`src/rtl/nand_op_event_gen_if.sv`:
```
// Command hand-off and status-result bundle observed by the NAND operation
// event generator. The master side is the channel controller or PHY, which
// drives everything. The slave side is the event generator, which only watches.
interface nand_op_event_gen_if #(
  parameter int WAY_WD = 2
);
  logic              i_cmd_valid;
  logic              i_cmd_ready;
  logic [1:0]        i_cmd_op;
  logic [WAY_WD-1:0] i_cmd_way;
  logic              i_status_valid;
  logic [WAY_WD-1:0] i_status_way;
  logic              i_status_fail;

  modport master (
    output i_cmd_valid, i_cmd_ready, i_cmd_op, i_cmd_way,
    output i_status_valid, i_status_way, i_status_fail
  );

  modport slave (
    input i_cmd_valid, i_cmd_ready, i_cmd_op, i_cmd_way,
    input i_status_valid, i_status_way, i_status_fail
  );
endinterface

```
`src/rtl/nand_op_event_gen.sv`:
```
// Per-way NAND operation event generator. It tracks each way through
// IDLE -> ARMED -> BUSY -> IDLE from command accepts and synchronized R/B#.
// It emits registered single-cycle start, end and fail pulses for the
// performance monitor.
module nand_op_event_gen #(
  parameter int WAY     = 4,
  parameter int WAY_WD  = 2,
  parameter int ARM_TMO = 255
) (
  input  logic                i_bus_clk,
  input  logic                i_bus_rstn,
  nand_op_event_gen_if.slave  cmd_if,
  input  logic [WAY-1:0]      i_rb_n,
  output logic [WAY-1:0]      o_prog_start,
  output logic [WAY-1:0]      o_prog_end,
  output logic [WAY-1:0]      o_read_start,
  output logic [WAY-1:0]      o_read_end,
  output logic [WAY-1:0]      o_erase_start,
  output logic [WAY-1:0]      o_erase_end,
  output logic [WAY-1:0]      o_op_fail,
  output logic [WAY-1:0]      o_way_busy,
  output logic                o_cmd_drop
);

  localparam int              CNT_W   = $clog2(ARM_TMO + 1);
  localparam logic [CNT_W-1:0] CNT_MAX = CNT_W'(ARM_TMO);

  localparam logic [1:0] OP_PROG  = 2'b01;
  localparam logic [1:0] OP_READ  = 2'b10;
  localparam logic [1:0] OP_ERASE = 2'b11;

  typedef enum logic [1:0] {
    IDLE  = 2'd0,
    ARMED = 2'd1,
    BUSY  = 2'd2
  } state_e;

  state_e           state_q [WAY];
  state_e           state_d [WAY];
  logic [1:0]       op_q    [WAY];
  logic [1:0]       op_d    [WAY];
  logic [CNT_W-1:0] cnt_q   [WAY];
  logic [CNT_W-1:0] cnt_d   [WAY];

  logic [WAY-1:0] rb_meta_q, rb_s_q;
  logic [WAY-1:0] prog_start_d, prog_end_d, read_start_d, read_end_d;
  logic [WAY-1:0] erase_start_d, erase_end_d, op_fail_d, way_busy_d;
  logic           cmd_drop_d;
  logic           acc;

  assign acc = cmd_if.i_cmd_valid & cmd_if.i_cmd_ready & (cmd_if.i_cmd_op != 2'b00);

  // Two-flop synchronizer for the asynchronous R/B# pins; idles high (ready)
  always_ff @(posedge i_bus_clk or negedge i_bus_rstn) begin
    if (!i_bus_rstn) begin
      rb_meta_q <= '1;
      rb_s_q    <= '1;
    end else begin
      rb_meta_q <= i_rb_n;
      rb_s_q    <= rb_meta_q;
    end
  end

  // Per-way next state plus the pulses that the transitions produce
  always_comb begin
    state_d       = state_q;
    op_d          = op_q;
    cnt_d         = cnt_q;
    prog_start_d  = '0;
    prog_end_d    = '0;
    read_start_d  = '0;
    read_end_d    = '0;
    erase_start_d = '0;
    erase_end_d   = '0;
    op_fail_d     = '0;
    way_busy_d    = '0;
    cmd_drop_d    = acc && (state_q[cmd_if.i_cmd_way] != IDLE);

    for (int w = 0; w < WAY; w++) begin
      case (state_q[w])
        IDLE: begin
          if (acc && (cmd_if.i_cmd_way == WAY_WD'(w))) begin
            state_d[w] = ARMED;
            op_d[w]    = cmd_if.i_cmd_op;
            cnt_d[w]   = '0;
            prog_start_d[w]  = (cmd_if.i_cmd_op == OP_PROG);
            read_start_d[w]  = (cmd_if.i_cmd_op == OP_READ);
            erase_start_d[w] = (cmd_if.i_cmd_op == OP_ERASE);
          end
        end
        ARMED: begin
          if (!rb_s_q[w]) begin
            state_d[w] = BUSY;
            cnt_d[w]   = '0;
          end else if (cnt_q[w] == CNT_MAX) begin
            // The device never went busy, so close the operation as failed.
            state_d[w]     = IDLE;
            cnt_d[w]       = '0;
            op_fail_d[w]   = 1'b1;
            prog_end_d[w]  = (op_q[w] == OP_PROG);
            read_end_d[w]  = (op_q[w] == OP_READ);
            erase_end_d[w] = (op_q[w] == OP_ERASE);
          end else begin
            cnt_d[w] = cnt_q[w] + 1'b1;
          end
        end
        BUSY: begin
          if (rb_s_q[w]) begin
            state_d[w]     = IDLE;
            prog_end_d[w]  = (op_q[w] == OP_PROG);
            read_end_d[w]  = (op_q[w] == OP_READ);
            erase_end_d[w] = (op_q[w] == OP_ERASE);
          end
        end
        default: state_d[w] = IDLE;
      endcase
      way_busy_d[w] = (state_d[w] != IDLE);
    end

    // A status FAIL merges with a timeout fail on the same way into one pulse.
    if (cmd_if.i_status_valid && cmd_if.i_status_fail)
      op_fail_d[cmd_if.i_status_way] = 1'b1;
  end

  // State, op latches, arm counters and all registered outputs
  always_ff @(posedge i_bus_clk or negedge i_bus_rstn) begin
    if (!i_bus_rstn) begin
      state_q       <= '{default: IDLE};
      op_q          <= '{default: 2'b00};
      cnt_q         <= '{default: '0};
      o_prog_start  <= '0;
      o_prog_end    <= '0;
      o_read_start  <= '0;
      o_read_end    <= '0;
      o_erase_start <= '0;
      o_erase_end   <= '0;
      o_op_fail     <= '0;
      o_way_busy    <= '0;
      o_cmd_drop    <= 1'b0;
    end else begin
      state_q       <= state_d;
      op_q          <= op_d;
      cnt_q         <= cnt_d;
      o_prog_start  <= prog_start_d;
      o_prog_end    <= prog_end_d;
      o_read_start  <= read_start_d;
      o_read_end    <= read_end_d;
      o_erase_start <= erase_start_d;
      o_erase_end   <= erase_end_d;
      o_op_fail     <= op_fail_d;
      o_way_busy    <= way_busy_d;
      o_cmd_drop    <= cmd_drop_d;
    end
  end

endmodule

```
`src/flat_wrapper.sv`:
```
// flat-port wrapper written by rule: the top's interface ports become plain ports
module nand_op_event_gen_flat 
#(
  parameter int WAY     = 4,
  parameter int WAY_WD  = 2,
  parameter int ARM_TMO = 255
)
  (i_bus_clk, i_bus_rstn, i_rb_n, o_prog_start, o_prog_end, o_read_start, o_read_end, o_erase_start, o_erase_end, o_op_fail, o_way_busy, o_cmd_drop, cmd_if_i_cmd_valid, cmd_if_i_cmd_ready, cmd_if_i_cmd_op, cmd_if_i_cmd_way, cmd_if_i_status_valid, cmd_if_i_status_way, cmd_if_i_status_fail);
  nand_op_event_gen_if #(.WAY_WD(WAY_WD)) cmd_if_i ();
  input  logic i_bus_clk;
  input  logic i_bus_rstn;
  input  logic [WAY-1:0] i_rb_n;
  output logic [WAY-1:0] o_prog_start;
  output logic [WAY-1:0] o_prog_end;
  output logic [WAY-1:0] o_read_start;
  output logic [WAY-1:0] o_read_end;
  output logic [WAY-1:0] o_erase_start;
  output logic [WAY-1:0] o_erase_end;
  output logic [WAY-1:0] o_op_fail;
  output logic [WAY-1:0] o_way_busy;
  output logic o_cmd_drop;
  input wire logic [$bits(cmd_if_i.i_cmd_valid)-1:0] cmd_if_i_cmd_valid;
  input wire logic [$bits(cmd_if_i.i_cmd_ready)-1:0] cmd_if_i_cmd_ready;
  input wire logic [$bits(cmd_if_i.i_cmd_op)-1:0] cmd_if_i_cmd_op;
  input wire logic [$bits(cmd_if_i.i_cmd_way)-1:0] cmd_if_i_cmd_way;
  input wire logic [$bits(cmd_if_i.i_status_valid)-1:0] cmd_if_i_status_valid;
  input wire logic [$bits(cmd_if_i.i_status_way)-1:0] cmd_if_i_status_way;
  input wire logic [$bits(cmd_if_i.i_status_fail)-1:0] cmd_if_i_status_fail;
  assign cmd_if_i.i_cmd_valid = cmd_if_i_cmd_valid;
  assign cmd_if_i.i_cmd_ready = cmd_if_i_cmd_ready;
  assign cmd_if_i.i_cmd_op = cmd_if_i_cmd_op;
  assign cmd_if_i.i_cmd_way = cmd_if_i_cmd_way;
  assign cmd_if_i.i_status_valid = cmd_if_i_status_valid;
  assign cmd_if_i.i_status_way = cmd_if_i_status_way;
  assign cmd_if_i.i_status_fail = cmd_if_i_status_fail;
  nand_op_event_gen #(.WAY(WAY), .WAY_WD(WAY_WD), .ARM_TMO(ARM_TMO)) u_core (.i_bus_clk(i_bus_clk), .i_bus_rstn(i_bus_rstn), .cmd_if(cmd_if_i), .i_rb_n(i_rb_n), .o_prog_start(o_prog_start), .o_prog_end(o_prog_end), .o_read_start(o_read_start), .o_read_end(o_read_end), .o_erase_start(o_erase_start), .o_erase_end(o_erase_end), .o_op_fail(o_op_fail), .o_way_busy(o_way_busy), .o_cmd_drop(o_cmd_drop));
endmodule
```
`config.mk`:
```
export PLATFORM = asap7
export DESIGN_NAME = nand_op_event_gen_flat
export DESIGN_NICKNAME = d
export VERILOG_FILES = /design/src/rtl/nand_op_event_gen_if.sv /design/src/rtl/nand_op_event_gen.sv /design/src/flat_wrapper.sv
export SDC_FILE = /design/constraint.sdc
export NUM_CORES = 1
export LEC_CHECK = 0
export BUFFER_PORTS_ARGS = -buffer_cell BUFx4_ASAP7_75t_R
export CORE_ASPECT_RATIO = 1.4
export CORE_UTILIZATION = 40
export CORNER = WC
export DETAILED_ROUTE_END_ITERATION = 8
export MAX_ROUTING_LAYER = M5
export PLACE_DENSITY_LB_ADDON = 0.05
export SYNTH_ARGS = -nofsm -noshare
export SYNTH_HDL_FRONTEND = slang
export SYNTH_SLANG_ARGS = --single-unit
```
`constraint.sdc`:
```
# times in ps, capacitances in fF
create_clock -name i_bus_clk -period 480 [get_ports i_bus_clk]
set_input_delay 24 -clock i_bus_clk [delete_from_list [all_inputs] [get_ports i_bus_clk]]
set_output_delay 24 -clock i_bus_clk [all_outputs]
set_load 0.5 [all_outputs]
```
==> run summary <==
CTS
--------------------------------------------------------------------------------------
Hold buffers post-CTS                                                               26
H-tree levels                                                                        3
CTS tree                                                                         built
Number of buffers added by the clock tree synthesis step                             9
Clock slew at the register clock pins of the worst setup and hold paths          39 ps
Number of sinks on the clock net                                                    89
Clk Latency, worst-skew pair                                                     94 ps
Number of post-CTS setup repair buffers                                              0
Clock root buffer                                                                BUFx4
Worst-case clock buffer depth                                                        2
Post-cts gate resize count                                                           0

SYNTHESIS
--------------------------------------------------------------------------------------
Synth Area per Inst                                                         0.1460 µm²
Synth cell types                                                                    32
Fraction of registers with async set/reset                                      100.0%
Most instantiated flip-flop cell in the synthesis netlist                  DFFASRHQNx1
Compound-Gate Fraction of Synth Area                                            14.77%
Yosys reg bits                                                                      89
Dominant combinational cell family by area after synthesis                simple AND/OR/NAND/NOR gates
Warnings from Yosys                                                                  1
Adder-Cell Fraction of Synth Area                                                   0%
Xor-xnor portion of the synthesized cell area                                  0.2591%
Sequential-to-total area share from yosys stat                                  54.50%
Post-synthesis instance area                                                 61.91 µm²
Synthesized instance count                                                         424
Post-synthesis share of cell area spent on and, or, nand and nor gates          20.94%

PWR
--------------------------------------------------------------------------------------
Power density over the cells                                               4143 nW/µm²
Fraction of power spent switching nets                                          33.76%
Clock group share of total power                                                 32.3%
Overall power                                                                0.3143 mW
Max rail drop VDD                                                              1537 µV
Reported leakage power                                                        773.9 nW
NetSw                                                                        0.1061 mW
Sequential group share of total power                                            47.4%
Combinational share of power                                                     20.3%
Internal power                                                               0.2074 mW

TIMING
--------------------------------------------------------------------------------------
Count of endpoints failing hold in the final timing report                           0
Post-layout min period                                                        396.4 ps
Worst Skew                                                                    6.166 ps
Post-route worst setup slack                                                  83.60 ps
Max Slew Vio Count                                                                   0
Final worst path period share                                                   82.58%
Achievable Freq                                                              2.523 GHz
Tightest hold margin                                                          4.775 ps
Worst relative slew slack                                                       34.42%
Post-Route Setup TNS                                                              0 ps
Final setup violating endpoints                                                      0
RSZ-0062 raised after global routing                                                no
Least-Margin Pin Slew                                                         209.8 ps

SETUP PATH
--------------------------------------------------------------------------------------
Crit path max-delay cell type                                              DFFASRHQNx1
Combined buffer and inverter count along the critical path                           1
Worst setup path class                                                         reg2reg
Crit Path Max Fanout                                                                13
Critical path, cell by cell                                               INVx1, AND3x1, AND4x1, AO21x1
Worst endpoint data arrival time                                                464 ps
Worst stage delay on the critical path                                          121 ps
Data required, critical path                                                    548 ps
Type of destination of the critical path                                          flop
Top delay family on crit path                                             simple AND/OR/NAND/NOR gates
Kind of launch point of the worst setup path                                      flop

DIE
--------------------------------------------------------------------------------------
Initial Utilization                                                             40.53%
Die Y-Extent                                                                  16.72 µm
Row count                                                                           54
Top-Level Pins                                                                      49
Die outline width                                                             12.51 µm
Area of the die                                                              209.2 µm²
Area of the core                                                             152.7 µm²

LAYOUT
--------------------------------------------------------------------------------------
Nets                                                                               595
Count of placed standard cells in the final layout, fillers left out               690
Most common cell after layout, fill and taps aside                               INVx1
Most frequent cells in the layout                                         INVx1 (94), DFFASRHQNx1 (89), TIEHIx1 (89), BUFx4 (57), AND3x1 (37)
Synthesis-to-layout area growth                                                 22.56%
Proportion of layout cells with a drive suffix above 1                          24.91%
Share of the core filled with cells in the final layout                         49.68%
Post-Layout Inst Area                                                        75.87 µm²
Antenna diode instance count                                                         0
Final-layout fill cell count                                                       829

PLACED DESIGN
--------------------------------------------------------------------------------------
Setup slack after placement                                                   88.88 ps
IO Port Bufs                                                                        48
Cell count after placement                                                         649
Placed wire-length estimate                                                   840.1 µm
Last weighted congestion value of the routability-driven placer                 0.5698
Area after detailed placement                                                72.29 µm²

DRT
--------------------------------------------------------------------------------------
Iter 0 DRT Violations                                                              126
First-pass iteration count of the detailed router                                    4
Detail-routed via count per cell                                                 6.120
Total number of vias                                                              4223
Wirelength per Cell                                                           1.726 µm
Drt drc                                                                              0
Post-detailed-route count of antenna-violating nets                                  0
Total routed wirelength                                                        1191 µm

GRT
--------------------------------------------------------------------------------------
Grt ovf                                                                              0
First-pass GRT wire length                                                     1922 µm
Total GRT Usage                                                                 9.414%
Number of global-route vias before repair                                         4005
Pin count of the biggest net entering global routing                                30

OUTCOME
--------------------------------------------------------------------------------------
Result of the run                                                            completed

JOB
--------------------------------------------------------------------------------------
Number of max-cap violations                                                         0

HOLD PATH
--------------------------------------------------------------------------------------
Class of the most critical hold timing path                                     in2reg

[cells in the mapped netlist, drive strengths merged, types with 2 or more instances]
| library cell | n | area, µm² |
|---|---|---|
| AO211 | 2 | 0.4666 |
| AOI21 | 10 | 1.166 |
| OR4 | 9 | 0.9185 |
| AO221 | 10 | 1.458 |
| INV | 94 | 4.112 |
| AO21 | 22 | 1.939 |
| OR2 | 12 | 1.137 |
| OAI21 | 9 | 1.050 |
| AO32 | 8 | 0.9331 |
| BUF | 22 | 1.750 |
| DFFASRHQN | 89 | 33.74 |
| AND2 | 19 | 1.750 |
| AND3 | 37 | 3.237 |
| AND4 | 7 | 0.7144 |
| NOR2 | 22 | 1.925 |
| OR5 | 2 | 0.2333 |
| AND5 | 3 | 0.6998 |
| NAND2 | 12 | 1.050 |
| OA211 | 5 | 0.5832 |
| OA21 | 11 | 1.123 |
| OR3 | 13 | 1.137 |
[worst paths after layout]
path,startpoint,to,slack [ps],cells past startpoint
max reg2reg,u_core.state_q[0]$_DFF_PN0_,u_core.cnt_q[6]$_DFFE_PN0P_,84,4
max,u_core.state_q[0]$_DFF_PN0_,u_core.cnt_q[6]$_DFFE_PN0P_,84,4
min,cmd_if_i_status_way[1],u_core.o_op_fail[3]$_DFF_PN0_,5,3
min reg2reg,u_core.rb_meta_q[0]$_DFF_PN1_,u_core.rb_s_q[0]$_DFF_PN1_,66,1
max in group asynchronous,i_bus_rstn,u_core.cnt_q[4]$_DFFE_PN0P_,296,5
min in group asynchronous,i_bus_rstn,u_core.o_way_busy[3]$_DFF_PN0_,15,4
[cells by family (layout without fill, tap and decap cells)]
kind of cell	count (synthesis)	count (layout)
buffers and inverters	116	186
other	1	89
and+or+nand+nor	137	137
DFF	89	89
xor gates and xnor gates	1	1
AOI/OAI and AO/OA	80	80
[worst min-delay path: cells and delay by family]
kind	cells	cell delay, ps
compound gates	1	39
buf+inv	2	63
[power by group through the flow]
stage,clock (mW),combinational [mW],sequential (mW)
floorplan,0,0.0455,0.151
global placement,0,0.0600,0.152
detailed placement,0,0.0605,0.152
CTS,0.103,0.0636,0.149
global route,0.107,0.0678,0.150
finish,0.102,0.0638,0.149
[area by class of cell]
cell class	instances	area, µm²	share of cell area (%)
clock buffer	12	1.473	1.941
tap	108	3.149	4.151
inverter	94	4.112	5.419
tie	89	3.893	5.131
timing repair buffer	78	7.100	9.358
clock inverter	2	0.1458	0.1922
sequential	89	33.74	44.47
multi-input combinational	218	22.26	29.34
[registers in the layout (all words and copies together), names as in the netlist]
signal                flops
u_core.cnt_q             32
u_core.o_cmd_drop         1
u_core.o_erase_end        4
u_core.o_erase_start      4
u_core.o_op_fail          4
u_core.o_prog_end         4
u_core.o_prog_start       4
u_core.o_read_end         4
u_core.o_read_start       4
u_core.o_way_busy         4
u_core.op_q               8
u_core.rb_meta_q          4
u_core.rb_s_q             4
u_core.state_q            8
[per-layer routing]
metal / routed length, µm / part of all wire [%] / up-vias / global-route usage (%)
M1: - / - / 1601 / -
M2: 419 / 35 / 2419 / 14.55
M3: 674 / 57 / 157 / 16.27
M4: 58 / 4.9 / 46 / 1.760
M5: 39 / 3.3 / 0 / 2.347
M6: 0 / 0 / 0 / -
M7: 0 / 0 / - / -
No activity file was read; power rests on OpenSTA's default activity.
